## src/rtl/tone_sequencer_pkg.sv

```systemverilog
// Shared types and default widths for the tone sequencer and its scaler wrapper.
package tone_sequencer_pkg;

  typedef enum logic [1:0] {
    ST_IDLE = 2'd0,
    ST_LOAD = 2'd1,
    ST_PLAY = 2'd2
  } state_e;

  localparam int SF_W_DEF  = 32;
  localparam int DUR_W_DEF = 8;

endpackage

```

## src/rtl/tone_sequencer_step_table.sv

```systemverilog
// Step table: STEPS entries of {scale factor, duration}, one synchronous write
// port, one combinational read port, no reset so contents survive rst.
module tone_sequencer_step_table
  import tone_sequencer_pkg::*;
#(
  parameter int STEPS = 8,
  parameter int SF_W  = SF_W_DEF,
  parameter int DUR_W = DUR_W_DEF,
  localparam int AW   = $clog2(STEPS)
) (
  input  logic             clk,
  input  logic             wr_en,
  input  logic [AW-1:0]    wr_addr,
  input  logic [SF_W-1:0]  wr_sf,
  input  logic [DUR_W-1:0] wr_dur,
  input  logic [AW-1:0]    rd_addr,
  output logic [SF_W-1:0]  rd_sf,
  output logic [DUR_W-1:0] rd_dur
);

  logic [SF_W-1:0]  sf_mem  [STEPS];
  logic [DUR_W-1:0] dur_mem [STEPS];

  // Out-of-range addresses are dropped when STEPS is not a power of two.
  always_ff @(posedge clk) begin
    if (wr_en && (int'(wr_addr) < STEPS)) begin
      sf_mem[wr_addr]  <= wr_sf;
      dur_mem[wr_addr] <= wr_dur;
    end
  end

  assign rd_sf  = sf_mem[rd_addr];
  assign rd_dur = dur_mem[rd_addr];

endmodule

```

## src/rtl/tone_sequencer.sv

```systemverilog
// Steps a clock scaler through the programmed table, restarting the scaler
// (div_rst) for one cycle at every step boundary so each note starts at zero phase.
module tone_sequencer
  import tone_sequencer_pkg::*;
#(
  parameter int STEPS = 8,
  parameter int SF_W  = SF_W_DEF,
  parameter int DUR_W = DUR_W_DEF,
  localparam int AW   = $clog2(STEPS)
) (
  input  logic             clk,
  input  logic             rst,
  input  logic             wr_en,
  input  logic [AW-1:0]    wr_addr,
  input  logic [SF_W-1:0]  wr_sf,
  input  logic [DUR_W-1:0] wr_dur,
  input  logic             start,
  input  logic             stop,
  input  logic             loop,
  input  logic [AW-1:0]    last_idx,
  input  logic             tick,
  output logic [SF_W-1:0]  scale_factor,
  output logic             div_rst,
  output logic             note_on,
  output logic [AW-1:0]    step_idx,
  output logic             busy,
  output logic             done
);

  state_e           state_q;
  logic [AW-1:0]    idx_q;
  logic [AW-1:0]    last_q;
  logic [DUR_W-1:0] dur_cnt_q;
  logic [SF_W-1:0]  sf_q;
  logic             div_rst_q;
  logic             note_on_q;
  logic             busy_q;
  logic             done_q;

  logic [SF_W-1:0]  rd_sf;
  logic [DUR_W-1:0] rd_dur;
  logic [AW-1:0]    last_clamped;
  logic             at_last;
  logic             advance;

  tone_sequencer_step_table #(
    .STEPS (STEPS),
    .SF_W  (SF_W),
    .DUR_W (DUR_W)
  ) u_table (
    .clk     (clk),
    .wr_en   (wr_en),
    .wr_addr (wr_addr),
    .wr_sf   (wr_sf),
    .wr_dur  (wr_dur),
    .rd_addr (idx_q),
    .rd_sf   (rd_sf),
    .rd_dur  (rd_dur)
  );

  assign last_clamped = (int'(last_idx) >= STEPS) ? AW'(STEPS - 1) : last_idx;
  assign at_last      = (idx_q == last_q);

  // A step ends either by being empty (zero duration, seen in LOAD) or by its final tick.
  always_comb begin
    advance = 1'b0;
    if (state_q == ST_LOAD) advance = (rd_dur == '0);
    if (state_q == ST_PLAY) advance = tick && (dur_cnt_q == DUR_W'(1));
  end

  always_ff @(posedge clk) begin
    if (rst) begin
      state_q   <= ST_IDLE;
      idx_q     <= '0;
      last_q    <= '0;
      dur_cnt_q <= '0;
      sf_q      <= '0;
      div_rst_q <= 1'b1;
      note_on_q <= 1'b0;
      busy_q    <= 1'b0;
      done_q    <= 1'b0;
    end else begin
      done_q <= 1'b0;
      if (stop) begin
        state_q   <= ST_IDLE;
        div_rst_q <= 1'b1;
        note_on_q <= 1'b0;
        busy_q    <= 1'b0;
      end else if (advance) begin
        if (state_q == ST_PLAY) dur_cnt_q <= dur_cnt_q - DUR_W'(1);
        div_rst_q <= 1'b1;
        note_on_q <= 1'b0;
        if (!at_last) begin
          idx_q   <= idx_q + AW'(1);
          state_q <= ST_LOAD;
        end else if (loop) begin
          idx_q   <= '0;
          state_q <= ST_LOAD;
        end else begin
          state_q <= ST_IDLE;
          busy_q  <= 1'b0;
          done_q  <= 1'b1;
        end
      end else begin
        case (state_q)
          ST_IDLE: begin
            if (start) begin
              state_q <= ST_LOAD;
              idx_q   <= '0;
              last_q  <= last_clamped;
              busy_q  <= 1'b1;
            end
          end
          ST_LOAD: begin
            sf_q      <= rd_sf;
            dur_cnt_q <= rd_dur;
            state_q   <= ST_PLAY;
            div_rst_q <= 1'b0;
            note_on_q <= 1'b1;
          end
          ST_PLAY: begin
            if (tick) dur_cnt_q <= dur_cnt_q - DUR_W'(1);
          end
          default: begin
            state_q   <= ST_IDLE;
            div_rst_q <= 1'b1;
            note_on_q <= 1'b0;
            busy_q    <= 1'b0;
          end
        endcase
      end
    end
  end

  assign scale_factor = sf_q;
  assign div_rst      = div_rst_q;
  assign note_on      = note_on_q;
  assign step_idx     = idx_q;
  assign busy         = busy_q;
  assign done         = done_q;

endmodule

```

## config.mk

```make
export PLATFORM = ihp-sg13g2
export DESIGN_NAME = tone_sequencer
export DESIGN_NICKNAME = d
export VERILOG_FILES = /design/src/rtl/tone_sequencer_pkg.sv /design/src/rtl/tone_sequencer_step_table.sv /design/src/rtl/tone_sequencer.sv
export SDC_FILE = /design/constraint.sdc
export NUM_CORES = 1
export LEC_CHECK = 0
export ABC_AREA = 1
export BUFFER_PORTS_ARGS = -buffer_cell sg13g2_buf_2
export CORE_UTILIZATION = 55
export CTS_CLUSTER_DIAMETER = 200
export DETAILED_ROUTE_END_ITERATION = 16
export GPL_TIMING_DRIVEN = 0
export PLACE_DENSITY = 0.78
export SLEW_MARGIN = 40
export SYNTH_ARGS = -nofsm -noshare
export SYNTH_HDL_FRONTEND = slang
export SYNTH_HIERARCHICAL = 1
export SYNTH_SLANG_ARGS = --single-unit
```

## constraint.sdc

```tcl
create_clock -name clk -period 1.45 [get_ports clk]
set_input_delay 0.145 -clock clk [delete_from_list [all_inputs] [get_ports clk]]
set_output_delay 0.145 -clock clk [all_outputs]
set_load 0.05 [all_outputs]
```

## ihp-sg13g2_excerpts/config.mk

```make
# From ihp-sg13g2/config.mk (excerpt)
# A value set with ?= is a default, which the design's own settings replace.
export DONT_USE_CELLS += \
sg13g2_lgcp_1 \
sg13g2_sighold \
sg13g2_slgcp_1 \
sg13g2_dfrbp_2
export MIN_ROUTING_LAYER    ?= Metal2
export MAX_ROUTING_LAYER    ?= Metal5
```

## ihp-sg13g2_excerpts/tech.lef

```lef
# From ihp-sg13g2/lef/sg13g2_tech.lef (excerpt)
LAYER Metal2
  TYPE ROUTING ;
  DIRECTION VERTICAL ;
  PITCH 0.48 ;
  WIDTH 0.20 ;
END Metal2
LAYER Metal3
  TYPE ROUTING ;
  DIRECTION HORIZONTAL ;
  PITCH 0.42 ;
  WIDTH 0.20 ;
END Metal3
LAYER Metal4
  TYPE ROUTING ;
  DIRECTION VERTICAL ;
  PITCH 0.48 ;
  WIDTH 0.20 ;
END Metal4
LAYER Metal5
  TYPE ROUTING ;
  DIRECTION HORIZONTAL ;
  PITCH 0.42 ;
  WIDTH 0.20 ;
END Metal5
# From ihp-sg13g2/lef/sg13g2_stdcell.lef (excerpt)
SITE CoreSite
  CLASS CORE ;
  SIZE 0.48 BY 3.78 ;
END CoreSite
```

## ihp-sg13g2_excerpts/setRC.tcl

```tcl
# From ihp-sg13g2/setRC.tcl (excerpt)
# Resistance in kohm and capacitance in pF, per um of wire. Final timing uses extracted values instead.
set_layer_rc -layer Metal2 -resistance 2.53519E-03 -capacitance 1.69121E-04
set_layer_rc -layer Metal3 -resistance 1.54329E-03 -capacitance 1.82832E-04
set_layer_rc -layer Metal4 -resistance 6.31424E-04 -capacitance 1.66454E-04
set_layer_rc -layer Metal5 -resistance 6.84051E-04 -capacitance 8.57431E-05
set_wire_rc -signal -resistance 2.07259E-03 -capacitance 1.73072E-04
set_wire_rc -clock -resistance 2.48603E-03 -capacitance 1.44812E-04
```

## ihp-sg13g2_excerpts/cells.lib

```liberty
/* Parts of the Liberty data used for synthesis and timing (excerpt, values as in the source). It
   holds, for a selection of cell families, the type with the most total area after synthesis of the
   first run. It also covers part of the worst setup path after synthesis of the first run. Delay
   tables are given for some arcs of that path, cut to the rows and columns near its slews and
   loads. Further tables are examples, with their first few index points only. Other cells,
   attributes and tables are omitted. */
/* ihp-sg13g2/lib/sg13g2_stdcell_typ_1p20V_25C.lib */
library (sg13g2_stdcell_typ_1p20V_25C) {
  delay_model : table_lookup;
  capacitive_load_unit (1,pf);
  leakage_power_unit : "1pW";
  time_unit : "1ns";
  voltage_unit : "1V";
  nom_temperature : 25;
  nom_voltage : 1.2;
  operating_conditions (sg13g2_stdcell_typ_1p20V_25C) {
    process : 1;
    temperature : 25;
    voltage : 1.2;
  }
  lu_table_template (TIMING_DELAY_7x7ds1) {
    variable_1 : input_net_transition;
    variable_2 : total_output_net_capacitance;
  }
  power_lut_template (passive_POWER_7x1ds1) {
    variable_1 : input_transition_time;
  }
  cell (sg13g2_buf_2) {
    area : 9.072;
    pin (X) {
      direction : "output";
      function : "A";
      timing () {
        related_pin : "A";
        timing_sense : positive_unate;
        timing_type : combinational;
        cell_rise (TIMING_DELAY_7x7ds1) {
          index_1 ("0.0186, 0.0966");
          index_2 ("0.001, 0.0468");
          values ( \
            "0.0560683, 0.126202", \
            "0.0935084, 0.164723" \
          );
        }
      }
    }
    pin (A) {
      direction : "input";
      capacitance : 0.00261926;
      rise_capacitance : 0.002663;
      fall_capacitance : 0.00257552;
    }
  }
  cell (sg13g2_dfrbpq_1) {
    area : 48.9888;
    cell_leakage_power : 510.516;
    pin (Q) {
      direction : "output";
      function : "IQ";
      timing () {
        related_pin : "CLK";
        timing_sense : non_unate;
        timing_type : rising_edge;
        cell_rise (TIMING_DELAY_7x7ds1) {
          index_1 ("0.0186, 0.0966");
          index_2 ("0.0648, 0.108");
          values ( \
            "0.336742, 0.456284", \
            "0.374646, 0.494267" \
          );
        }
      }
    }
    pin (CLK) {
      direction : "input";
      capacitance : 0.00276968;
      rise_capacitance : 0.00296935;
      fall_capacitance : 0.00253673;
      internal_power () {
        rise_power (passive_POWER_7x1ds1) {
          index_1 ("0.0186, 0.0966, 0.174");
          values ( \
            "0.0110468, 0.0106605, 0.0106869" \
          );
        }
      }
    }
    pin (D) {
      direction : "input";
      capacitance : 0.00141962;
      rise_capacitance : 0.00140953;
      fall_capacitance : 0.00142972;
    }
    pin (RESET_B) {
      direction : "input";
      capacitance : 0.00508666;
      rise_capacitance : 0.00509659;
      fall_capacitance : 0.00507838;
    }
    ff (IQ,IQN) {
      clear : "RESET_B'";
      clocked_on : "CLK";
      next_state : "D";
    }
  }
  cell (sg13g2_inv_1) {
    area : 5.4432;
    cell_leakage_power : 63.0032;
    pin (Y) {
      direction : "output";
      function : "!(A)";
      timing () {
        related_pin : "A";
        timing_sense : negative_unate;
        timing_type : combinational;
        cell_fall (TIMING_DELAY_7x7ds1) {
          index_1 ("0.0186, 0.0966");
          index_2 ("0.001, 0.0234, 0.039");
          values ( \
            "0.0198838, 0.0721482, 0.106608", \
            "0.0396842, 0.11785, 0.155482" \
          );
        }
      }
    }
    pin (A) {
      direction : "input";
      capacitance : 0.00286745;
      rise_capacitance : 0.0029192;
      fall_capacitance : 0.00281571;
    }
  }
  cell (sg13g2_nand2_1) {
    area : 7.2576;
    cell_leakage_power : 81.2456;
    pin (Y) {
      direction : "output";
      function : "!(A*B)";
      timing () {
        related_pin : "B";
        timing_sense : negative_unate;
        timing_type : combinational;
        cell_rise (TIMING_DELAY_7x7ds1) {
          index_1 ("0.0186, 0.0966");
          index_2 ("0.001, 0.0234, 0.039");
          values ( \
            "0.0264791, 0.090237, 0.133536", \
            "0.0522366, 0.133473, 0.178013" \
          );
        }
      }
    }
    pin (A) {
      direction : "input";
      capacitance : 0.00288593;
      rise_capacitance : 0.00292764;
      fall_capacitance : 0.00284422;
    }
    pin (B) {
      direction : "input";
      capacitance : 0.00297812;
      rise_capacitance : 0.00309603;
      fall_capacitance : 0.0028602;
    }
  }
  cell (sg13g2_nor2_1) {
    area : 7.2576;
    pin (Y) {
      direction : "output";
      function : "!(A+B)";
      timing () {
        related_pin : "A";
        timing_sense : negative_unate;
        timing_type : combinational;
        cell_fall (TIMING_DELAY_7x7ds1) {
          index_1 ("0.0186, 0.0966, 0.174");
          index_2 ("0.001, 0.0234");
          values ( \
            "0.025147, 0.0766595", \
            "0.0514367, 0.123247", \
            "0.0665129, 0.158645" \
          );
        }
      }
    }
    pin (A) {
      direction : "input";
      capacitance : 0.00304068;
      rise_capacitance : 0.00301218;
      fall_capacitance : 0.00306918;
    }
    pin (B) {
      direction : "input";
      capacitance : 0.00291906;
      rise_capacitance : 0.00299277;
      fall_capacitance : 0.00284534;
    }
  }
  cell (sg13g2_o21ai_1) {
    area : 9.072;
    cell_leakage_power : 126.64;
    pin (Y) {
      direction : "output";
      function : "!((A1+A2)*B1)";
      timing () {
        related_pin : "A2";
        timing_sense : negative_unate;
        timing_type : combinational;
        cell_fall (TIMING_DELAY_7x7ds1) {
          index_1 ("0.0186, 0.0966");
          index_2 ("0.001, 0.0234");
          values ( \
            "0.0393224, 0.133673", \
            "0.0625656, 0.168741" \
          );
        }
      }
    }
    pin (A1) {
      direction : "input";
      capacitance : 0.00337155;
      rise_capacitance : 0.00346418;
      fall_capacitance : 0.00327892;
    }
    pin (A2) {
      direction : "input";
      capacitance : 0.0033406;
      rise_capacitance : 0.00352754;
      fall_capacitance : 0.00315366;
    }
    pin (B1) {
      direction : "input";
      capacitance : 0.00320963;
      rise_capacitance : 0.00329962;
      fall_capacitance : 0.00311964;
    }
  }
}
```

The excerpt's cells in the synthesized netlist of the first run
Instances and area
  dfrbpq_1: number 372, total area 18223.8 um^2
  nand2_1: number 735, total area 5334.3 um^2
  o21ai_1: number 326, total area 2957.5 um^2
  inv_1: number 292, total area 1589.4 um^2
  nor2_1: number 109, total area 791.1 um^2
  buf_2: number 17, total area 154.2 um^2
  types not in the excerpt (23): number 546, total area 6947.1 um^2
  total: number 2397, total area 35997.4 um^2

Slew, load and delay along the worst setup path after synthesis of the first run
No wires, ideal clock.
Start of the path
  path type: reg-to-reg
  launch clock arrival: 0.0000 ns
Arc by arc
  dfrbpq_1: timing arc CLK->Q, edge in and out rise->rise, input slew 0.0000 ns, fanout 8, load 0.0806 pF, cell delay 0.3714 ns, output arrival 0.3714 ns
  buf_8: timing arc A->X, edge in and out rise->rise, input slew 0.3324 ns, fanout 4, load 0.0198 pF, cell delay 0.1624 ns, output arrival 0.5339 ns
  buf_8: timing arc A->X, edge in and out rise->rise, input slew 0.0381 ns, fanout 10, load 0.0435 pF, cell delay 0.0820 ns, output arrival 0.6159 ns
  buf_2: timing arc A->X, edge in and out rise->rise, input slew 0.0357 ns, fanout 10, load 0.0310 pF, cell delay 0.1104 ns, output arrival 0.7263 ns
  nand3_1: timing arc C->Y, edge in and out rise->fall, input slew 0.0737 ns, fanout 1, load 0.0029 pF, cell delay 0.0869 ns, output arrival 0.8132 ns
  nand2_1: timing arc B->Y, edge in and out fall->rise, input slew 0.0522 ns, fanout 1, load 0.0029 pF, cell delay 0.0437 ns, output arrival 0.8569 ns
  nand2_1: timing arc A->Y, edge in and out rise->fall, input slew 0.0322 ns, fanout 1, load 0.0028 pF, cell delay 0.0421 ns, output arrival 0.8990 ns
  nand2_1: timing arc A->Y, edge in and out fall->rise, input slew 0.0425 ns, fanout 3, load 0.0091 pF, cell delay 0.0547 ns, output arrival 0.9537 ns
  nor2_1: timing arc A->Y, edge in and out rise->fall, input slew 0.0540 ns, fanout 1, load 0.0029 pF, cell delay 0.0421 ns, output arrival 0.9958 ns
  nand2_1: timing arc B->Y, edge in and out fall->rise, input slew 0.0269 ns, fanout 2, load 0.0059 pF, cell delay 0.0436 ns, output arrival 1.0394 ns
  inv_1: timing arc A->Y, edge in and out rise->fall, input slew 0.0388 ns, fanout 1, load 0.0055 pF, cell delay 0.0368 ns, output arrival 1.0762 ns
  nand2_2: timing arc B->Y, edge in and out fall->rise, input slew 0.0270 ns, fanout 4, load 0.0151 pF, cell delay 0.0481 ns, output arrival 1.1243 ns
  nand2_2: timing arc B->Y, edge in and out rise->fall, input slew 0.0452 ns, fanout 5, load 0.0168 pF, cell delay 0.0777 ns, output arrival 1.2020 ns
  nor3_2: timing arc C->Y, edge in and out fall->rise, input slew 0.0646 ns, fanout 1, load 0.0087 pF, cell delay 0.0955 ns, output arrival 1.2975 ns
  buf_8: timing arc A->X, edge in and out rise->rise, input slew 0.0967 ns, fanout 10, load 0.0494 pF, cell delay 0.1130 ns, output arrival 1.4104 ns
  buf_8: timing arc A->X, edge in and out rise->rise, input slew 0.0408 ns, fanout 10, load 0.0353 pF, cell delay 0.0801 ns, output arrival 1.4905 ns
  o21ai_1: timing arc A2->Y, edge in and out rise->fall, input slew 0.0319 ns, fanout 1, load 0.0028 pF, cell delay 0.0510 ns, output arrival 1.5416 ns
  a21oi_1: timing arc B1->Y, edge in and out fall->rise, input slew 0.0609 ns, fanout 1, load 0.0014 pF, cell delay 0.0615 ns, output arrival 1.6031 ns
At the end point
  data arrival time: 1.6031 ns
  data required time: 1.3257 ns
  slack: -0.2774 ns

==> impl_metrics.json, run 1 <==
{
  "status": "finished with violations",
  "violations": "setup timing",
  "synth-simple-area-share_pct": 23.84,
  "clkPwrFrac_pct": 29.1,
  "cp-end-kind": "flop",
  "viasPerCell": 5.649,
  "cp-start-kind": "flop",
  "die_y_um": 290.8,
  "hold_violations": 0,
  "nNetsFinal": 3170,
  "netlist_area_mm2": 0.03600,
  "path_max_fanout": 8,
  "firstDrtPassIters": 5,
  "seqPwrFrac_pct": 58.4,
  "cp_data_arrival_time_ps": 2080,
  "p_int_uw": 22790,
  "leakagePower_uw": 1.568,
  "drive_above_1_share_pct": 15.08,
  "dieArea_mm2": 0.08458,
  "numCtsBuffers": 56,
  "pre_cts_slack_ps": -1662,
  "grtUsageTotal_pct": 12.05,
  "clock-root-buffer": "buf_8",
  "path_clk_slew_ps": 30,
  "synth-seq-cells": 372,
  "regArea_mm2": 0.01823,
  "swShare_pct": 19.95,
  "finalSetupTns_ps": -16490,
  "p_sw_uw": 5680,
  "first_iter_violations": 1319,
  "diodes": 0,
  "area_growth_pct": 25.11,
  "grt_pass1_vias": 17070,
  "maxSlewViolCount": 0,
  "remaining_drc_errors": 0,
  "synth-compound-area-share_pct": 11.72,
  "period_needed_ps": 1882,
  "clk_path_buf_depth": 3,
  "htreeDepth": 3,
  "synthTopCellsByArea": "dfrbpq_1 51%, nand2_1 15%, o21ai_1 8.2%",
  "place_congestion": 0.4664,
  "cp.required_ps": 1640,
  "clk_latency_ps": 330,
  "max-cap-violations": 0,
  "ys_seq_area_share_pct": 50.63,
  "synth_comb_area_leader": "simple AND/OR/NAND/NOR gates",
  "numClockSinks": 372,
  "nWellTaps": 0,
  "power_frac_comb_pct": 12.6,
  "netlist.area_leader.share_pct": 50.63,
  "peakVddDrop_mv": 37.82,
  "finalSetupViolCount": 49,
  "grt-ovfl-total": 0,
  "io_pins": 92,
  "period_share_pct": 129.8,
  "relSlewSlack_pct": 84.53,
  "netlist_instances": 2397,
  "grt_antenna_before_repair": 0,
  "synth_top_cell_by_area": "dfrbpq_1",
  "multi_input_area_mm2": 0.01332,
  "timing.hold.ws_ps": 76.86,
  "dp_hpwl_mm": 58.53,
  "synth.area.mux_share_pct": 0,
  "ant_nets": 0,
  "synth_xor_xnor_area_share_pct": 0.3226,
  "final_util_pct": 69.64,
  "grt_pass1_wl_mm": 120.5,
  "core-area_mm2": 0.06467,
  "routedWlPerCell_um": 25.82,
  "critPathKind": "reg -> reg",
  "cts_tree": "done",
  "rrSetupSlack_ps": -430,
  "start_util_pct": 55.66,
  "finalClockSkew_ps": 10.79,
  "p_per_area_mw_per_mm2": 632.1,
  "tightest_slew_ps": 387.8,
  "wl_mm": 80.49,
  "yosysMostFrequentCell": "nand2_1",
  "rows": 67,
  "hold_path.class": "in -> reg",
  "num_vias": 17610,
  "synth_commonest_cells": "735 x nand2_1, 372 x dfrbpq_1, 326 x o21ai_1",
  "die_width_um": 290.8,
  "grt_max_degree": 9,
  "nFillCells": 3045,
  "ys_types": 29,
  "fmax_mhz": 531.3,
  "io_buffers": 91,
  "post-place-cells": 2996,
  "finalNonFillerCells": 3117,
  "setup_ws_ps": -432.2,
  "yosys_warnings": 4,
  "drv_fanout": 0,
  "synth_area_per_cell_um2": 15.02,
  "synthFlopType": "dfrbpq_1",
  "grt_setup_unrepaired": "yes"
}
[what timing repair did]
action                     in CTS  in global routing
setup buffers                  62                 18
pin swaps                      45                 62
hold buffers                    5                  0
resized for setup             138                 69
hold endpoints to repair        4                  0
setup endpoints to repair      49                 49
[registers in the layout, summed over array words and instances, names as in the netlist]
name	cells
busy	1
div_rst	1
done	1
dur_cnt_q	8
last_q	3
note_on	1
scale_factor	32
state_q	2
step_idx	3
u_table/dur_mem	64
u_table/sf_mem	256
[power by group through the flow]
| stage | sequential, uW | combinational [uW] | clock, uW |
|---|---|---|---|
| floorplan | 16600 | 2310 | 0 |
| global placement | 16600 | 2980 | 0 |
| detailed placement | 16700 | 3160 | 0 |
| CTS | 16600 | 3390 | 8270 |
| global route | 16700 | 4000 | 8660 |
| finish | 16600 | 3580 | 8270 |
[path summary, 6_finish.rpt]
kind                                             from               endpoint  cells past startpoint
worst min-delay path                             loop                   done                      4
worst max register to register            step_idx[0]       scale_factor[15]                     21
worst max-delay path                      step_idx[0]       scale_factor[15]                     21
worst min register to register  u_table/dur_mem[2][2]  u_table/dur_mem[2][2]                      2
[layout make-up]
type / instances / area share (%)
tie: 372 / 5.995
clock inverter: 1 / 0.02417
clock buffer: 57 / 5.306
timing repair buffer: 294 / 7.216
multi-input combinational: 1577 / 29.58
sequential: 372 / 40.48
inverter: 298 / 3.694
buffer: 146 / 7.707
[cell usage in the layout, fill, tap and decap left out, drive strengths merged]
cell	instances
a22oi	7
inv	299
buf	492
nand3	95
tiehi	372
nor4	1
nand2	759
nor3	6
dfrbpq	372
a221oi	1
xnor2	5
nand3b	2
o21ai	326
nor2b	46
nand2b	86
a21oi	129
nor2	111
xor2	3
dlygate4sd3	5
[worst max-delay path, cell delays in order (launching register included)]
cell,delay [ps]
dfrbpq_2,190
buf_8,80
buf_8,90
buf_16,90
buf_8,80
buf_16,80
a21oi_2,70
nand2_2,60
nand2_2,50
nand2_2,50
nand2_2,60
nor2_2,50
nand2_2,40
inv_2,30
nand2_2,40
nand2_2,60
nor3_2,150
buf_16,130
buf_1,120
buf_16,100
o21ai_1,50
a21oi_1,80
[metal layers]
metal | share of wire [%] | up-vias | global-route usage, % | wire length, um
Metal5 | 0.063 | - | 0 | 51
Metal4 | 7.2 | 8 | 0.9821 | 5830
Metal3 | 40 | 739 | 17.85 | 32400
Metal2 | 52 | 8024 | 30.79 | 42210
Metal1 | - | 8836 | - | -
[stage by stage]
stage | power [uW] | instance area (um2)
floorplan | 18900 | 38950
global placement | 19620 | 39780
detailed placement | 19850 | 40780
CTS | 28250 | 44610
global route | 29380 | 45040
finish | 28470 | 45040
[cell families after synthesis]
kind of cell	Yosys count
flip-flops	372
other	2
buffers and inverters	446
AND/OR/NAND/NOR	1106
XOR/XNOR	8
AO/OA/AOI/OAI	463
Power figures use the tool's default switching activity.
==> inputs of run 2 (changes only) <==
--- a/config.mk
+++ b/config.mk
@@ -17,3 +17,4 @@
 export SYNTH_HDL_FRONTEND = slang
 export SYNTH_HIERARCHICAL = 1
 export SYNTH_SLANG_ARGS = --single-unit
+export TNS_END_PERCENT = 10
==> impl_metrics.json, run 2 (synthesized netlist as in run 1, its figures left out) <==
{
  "finalClockSkew_ps": 9.774,
  "fmax_mhz": 521.2,
  "cts_tree": "done",
  "start_util_pct": 55.66,
  "cp.required_ps": 1650,
  "metal2Wirelength_mm": 39.94,
  "grt_use_metal4_pct": 0.7745,
  "violations": "setup timing",
  "first_iter_violations": 1269,
  "grtUsagemetal2_pct": 29.60,
  "grt_antenna_before_repair": 0,
  "cp_data_arrival_time_ps": 2120,
  "ant_nets": 0,
  "grt_pass1_wl_mm": 117.8,
  "pre_cts_slack_ps": -1567,
  "path_max_fanout": 8,
  "period_needed_ps": 1919,
  "dieArea_mm2": 0.08458,
  "use_metal3_pct": 17.76,
  "finalSetupViolCount": 49,
  "wl_mm": 76.01,
  "relSlewSlack_pct": 84.65,
  "clock-root-buffer": "buf_8",
  "mostFrequentLayoutCells": "696 x nand2_1, 372 x tiehi, 369 x dfrbpq_1, 326 x o21ai_1, 290 x inv_1",
  "largest_register": "u_table/sf_mem",
  "grt_max_degree": 9,
  "dp_hpwl_mm": 57.49,
  "critPathKind": "reg -> reg",
  "wl_metal4_mm": 4.326,
  "route.metal3.wl_mm": 31.69,
  "nFillCells": 3105,
  "drive_above_1_share_pct": 13.16,
  "diodes": 0,
  "io_pins": 92,
  "die_width_um": 290.8,
  "htreeDepth": 3,
  "cp-end-kind": "flop",
  "clk_latency_ps": 330,
  "path_clk_slew_ps": 30,
  "maxSlewViolCount": 0,
  "status": "finished with violations",
  "grt_setup_unrepaired": "yes",
  "num_vias": 17170,
  "firstDrtPassIters": 5,
  "cp-start-kind": "flop",
  "tightest_slew_ps": 384.9,
  "numClockSinks": 372,
  "largest_register_ffs": 256,
  "clk_path_buf_depth": 3,
  "core-area_mm2": 0.06467,
  "rows": 67,
  "finalSetupTns_ps": -19300,
  "timing.hold.ws_ps": 83.18,
  "nWellTaps": 0,
  "io_buffers": 91,
  "hold_path.class": "in -> reg",
  "power_uw": 28260,
  "routedWlPerCell_um": 24.39,
  "viasPerCell": 5.509,
  "setup_ws_ps": -468.8,
  "grtUsageTotal_pct": 11.72,
  "numCtsBuffers": 56,
  "hold_violations": 0,
  "nNetsFinal": 3169,
  "leakagePower_uw": 1.593,
  "period_share_pct": 132.3,
  "drv_fanout": 0,
  "grt_busiest_layer": "Metal2",
  "area_growth_pct": 23.17,
  "final_common_cell": "nand2_1",
  "grt_pass1_vias": 17070,
  "die_y_um": 290.8,
  "p_per_area_mw_per_mm2": 637.5,
  "final_util_pct": 68.56,
  "remaining_drc_errors": 0,
  "peakVddDrop_mv": 15.15,
  "max-cap-violations": 0,
  "grt-ovfl-total": 0,
  "place_congestion": 0.4686
}
run 2: cell count changes in the layout (fill, tap and decap cells not counted), moves of 5 or more:
cell / before / now
a21oi_1: 111 / 126
a21oi_2: 18 / 3
buf_1: 168 / 176
buf_16: 105 / 92
buf_4: 48 / 53
nand2_1: 669 / 696
nand2_2: 90 / 63
nor2_1: 95 / 103
nor2_2: 16 / 8
run 2: worst paths after layout:
check | start | end | slack, ps | cells after the start
max | step_idx[2] | scale_factor[21] | -470 | 23
min | loop | done | 80 | 4
max reg2reg | step_idx[2] | scale_factor[21] | -470 | 23
min reg2reg | u_table/sf_mem[4][3] | u_table/sf_mem[4][3] | 280 | 2
run 2: repair_timing:
item / in CTS / in global routing
setup buffers: 69 / 7
gates cloned: 0 / 0
endpoints found under the setup margin: 49 / 49
hold buffers: 5 / 0
gates resized for setup: 98 / 20
hold endpoints to repair: 4 / 0
pin swaps: 26 / 21
run 2: stage by stage:
stage,area [um2],cells
floorplan,38930,2767
global route,44340,3116
detailed placement,40760,2996
CTS,44330,3128
finish,44340,3116
global placement,39760,2858
run 2: critical path, cell delays in order, from the launching register on:
cell and delay (ps):
dfrbpq_2 190, buf_8 90, buf_16 80, buf_16 70, buf_16 60, buf_16 60
nand2b_1 60, nand2_2 50, nand2_2 50, nand2_2 40, nand2_2 80, buf_2 90
nor2_2 80, nand2_2 80, nor2_2 70, nand2_2 70, nand2_2 40, nor3_2 50
buf_8 80, buf_16 80, buf_16 80, buf_2 90, o21ai_1 80, a21oi_1 60
run 2: final cells by class:
cell class	instances	area [um2]	area share [%]
buffer	146	3409	7.689
clock inverter	1	10.89	0.02455
clock buffer	57	2390	5.389
timing repair buffer	293	2829	6.380
tie	372	2700	6.089
multi-input combinational	1577	13110	29.57
sequential	372	18230	41.11
inverter	298	1658	3.740
run 2: where the power goes:
part / switching (uW) / internal [uW]
clock: 2960 / 5250
combinational: 1980 / 1470
sequential: 571 / 16000
total: 5510 / 22700
run 2: layer usage:
| metal | share of wire (%) | vias to the layer above |
|---|---|---|
| Metal3 | 42 | 629 |
| Metal2 | 53 | 7666 |
| Metal5 | 0.075 | - |
| Metal1 | - | 8861 |
| Metal4 | 5.7 | 9 |
==> inputs of run 3 (changes only) <==
--- a/config.mk
+++ b/config.mk
@@ -7,11 +7,12 @@
 export LEC_CHECK = 0
 export ABC_AREA = 1
 export BUFFER_PORTS_ARGS = -buffer_cell sg13g2_buf_2
-export CORE_UTILIZATION = 55
+export CORE_UTILIZATION = 60
 export CTS_CLUSTER_DIAMETER = 200
 export DETAILED_ROUTE_END_ITERATION = 16
+export GPL_ROUTABILITY_DRIVEN = 0
 export GPL_TIMING_DRIVEN = 0
-export PLACE_DENSITY = 0.78
+export PLACE_DENSITY = 0.81
 export SLEW_MARGIN = 40
 export SYNTH_ARGS = -nofsm -noshare
 export SYNTH_HDL_FRONTEND = slang
==> constraint.sdc (replaced) <==
create_clock -name clk -period 2.32 [get_ports clk]
set_input_delay 0.232 -clock clk [delete_from_list [all_inputs] [get_ports clk]]
set_output_delay 0.232 -clock clk [all_outputs]
set_load 0.05 [all_outputs]
==> impl_metrics.json, run 3 (synthesized netlist as in run 1, its figures left out) <==
{
  "clock-root-buffer": "buf_8",
  "die_width_um": 279.9,
  "finalSetupViolCount": 0,
  "p_per_area_mw_per_mm2": 407.4,
  "numClockSinks": 372,
  "nWellTaps": 0,
  "drive_above_1_share_pct": 11.45,
  "grt_pass1_vias": 16640,
  "max-cap-violations": 0,
  "cp.required_ps": 2510,
  "numCtsBuffers": 56,
  "tightest_slew_ps": 490.2,
  "period_needed_ps": 2146,
  "maxSlewViolCount": 0,
  "io_pins": 92,
  "clk_latency_ps": 330,
  "timing.hold.ws_ps": 45.30,
  "holdBufCountCts": 0,
  "path_clk_slew_ps": 30,
  "period_share_pct": 92.49,
  "routedWlPerCell_um": 24.74,
  "route.metal3.wl_mm": 31.19,
  "finalClockSkew_ps": 7.480,
  "largest_register_ffs": 256,
  "rows": 64,
  "diodes": 0,
  "relSlewSlack_pct": 80.45,
  "fin_area_mm2": 0.04309,
  "critPathMaxStageDelay_ps": 210,
  "cp_data_arrival_time_ps": 2340,
  "multi_input_area_mm2": 0.01294,
  "status": "finished, final reports clean",
  "wl_mm": 75.61,
  "ant_nets": 0,
  "wl_metal4_mm": 4.734,
  "fmax_mhz": 466.0,
  "nFillCells": 2737,
  "remaining_drc_errors": 0,
  "peakVddDrop_mv": 18.12,
  "grt_antenna_before_repair": 0,
  "dp_hpwl_mm": 57.68,
  "hold_violations": 0,
  "finalNonFillerCells": 3056,
  "grt_max_degree": 9,
  "grt_pass1_wl_mm": 116.3,
  "viasPerCell": 5.570,
  "firstDrtPassIters": 5,
  "area_growth_pct": 19.69,
  "io_buffers": 91,
  "cts_tree": "done",
  "cp_slowest_cell": "dfrbpq_2",
  "first_iter_violations": 1083,
  "clk_path_buf_depth": 3,
  "final_common_cell": "nand2_1",
  "grtUsageTotal_pct": 12.60,
  "grt-ovfl-total": 0,
  "regArea_mm2": 0.01823,
  "core-area_mm2": 0.05911,
  "dieArea_mm2": 0.07837,
  "metal2Wirelength_mm": 39.68,
  "leakagePower_uw": 1.290,
  "die_y_um": 279.9,
  "path_max_fanout": 8,
  "rrSetupSlack_ps": 170,
  "cp_cell_sequence": "buf_8 -> buf_16 -> buf_8 -> buf_4 -> buf_4 -> nand2_1 -> nand3_1 -> nand2_2 -> nand2_1 -> nand2_1 -> nor2_1 -> nand2_2 -> nor2_2 -> nand2_2 -> nand2_2 -> nor3_2 -> buf_8 -> buf_4 -> buf_8 -> buf_4 -> o21ai_1 -> a21oi_1",
  "placed_area_mm2": 0.04051,
  "cp-end-kind": "flop",
  "start_util_pct": 60.90,
  "largest_register": "u_table/sf_mem",
  "nNetsFinal": 3109,
  "post-place-cells": 2996,
  "num_vias": 17020,
  "final_util_pct": 72.90,
  "critPathKind": "reg -> reg",
  "mostFrequentLayoutCells": "728 x nand2_1, 372 x tiehi, 370 x dfrbpq_1, 326 x o21ai_1, 291 x inv_1",
  "htreeDepth": 3,
  "drv_fanout": 0,
  "cp-start-kind": "flop",
  "hold_path.class": "in -> reg"
}
[run 3: cell types whose count changed in the layout (fill, tap and decap cells not counted), sizes merged]
cell	before	now
buf	491	436
dlygate4sd3	5	0
[run 3: stage by stage]
| step | setup TNS [ps] | power (uW) | worst slack (ps) |
|---|---|---|---|
| after detailed placement | -19260 | 12380 | -665.5 |
| after global placement | 0 | 12220 | 296.1 |
| after floorplan | 0 | 11780 | 592.6 |
| final | 0 | 17560 | 174.3 |
| after global routing | -2.572 | 18120 | -2.572 |
| after CTS | 0 | 17510 | 21.95 |
[run 3: cell type report]
cell class / count / share of cell area [%]
tie: 372 / 6.266
clock buffer: 57 / 5.546
multi-input combinational: 1577 / 30.04
timing repair buffer: 231 / 4.577
sequential: 372 / 42.30
clock inverter: 1 / 0.02527
buffer: 148 / 7.433
inverter: 298 / 3.811
[run 3: timing repair]
item,CTS,global route
pin swaps,2,4
endpoints found under the setup margin,45,35
setup buffers,1,1
resized for setup,22,20
[run 3: final timing paths]
kind	from	to	cells past startpoint
worst min register to register	u_table/dur_mem[0][5]	u_table/dur_mem[0][5]	2
worst min-delay path	rst	note_on	2
worst max-delay path	step_idx[2]	scale_factor[9]	22
worst max register to register	step_idx[2]	scale_factor[9]	22
[run 3: worst max-delay path: cells and delay by family, from the launching register on]
kind / cells / cell delay [ps]
AO/OA/AOI/OAI: 2 / 160
buffers and inverters: 9 / 910
flip-flops: 1 / 210
AND/OR/NAND/NOR: 11 / 730
[run 3: routing by layer]
| metal | global-route usage, % | vias to the layer above | share of wire, % |
|---|---|---|---|
| Metal1 | - | 8719 | - |
| Metal2 | 32.48 | 7666 | 52 |
| Metal3 | 18.61 | 637 | 41 |
| Metal4 | 0.7293 | 0 | 6.3 |
| Metal5 | 0 | - | 0 |
[run 3: power by group]
part / internal (uW) / switching [uW]
Sequential: 10000 / 363
Combinational: 821 / 1200
Clock: 3280 / 1870
Total: 14100 / 3430
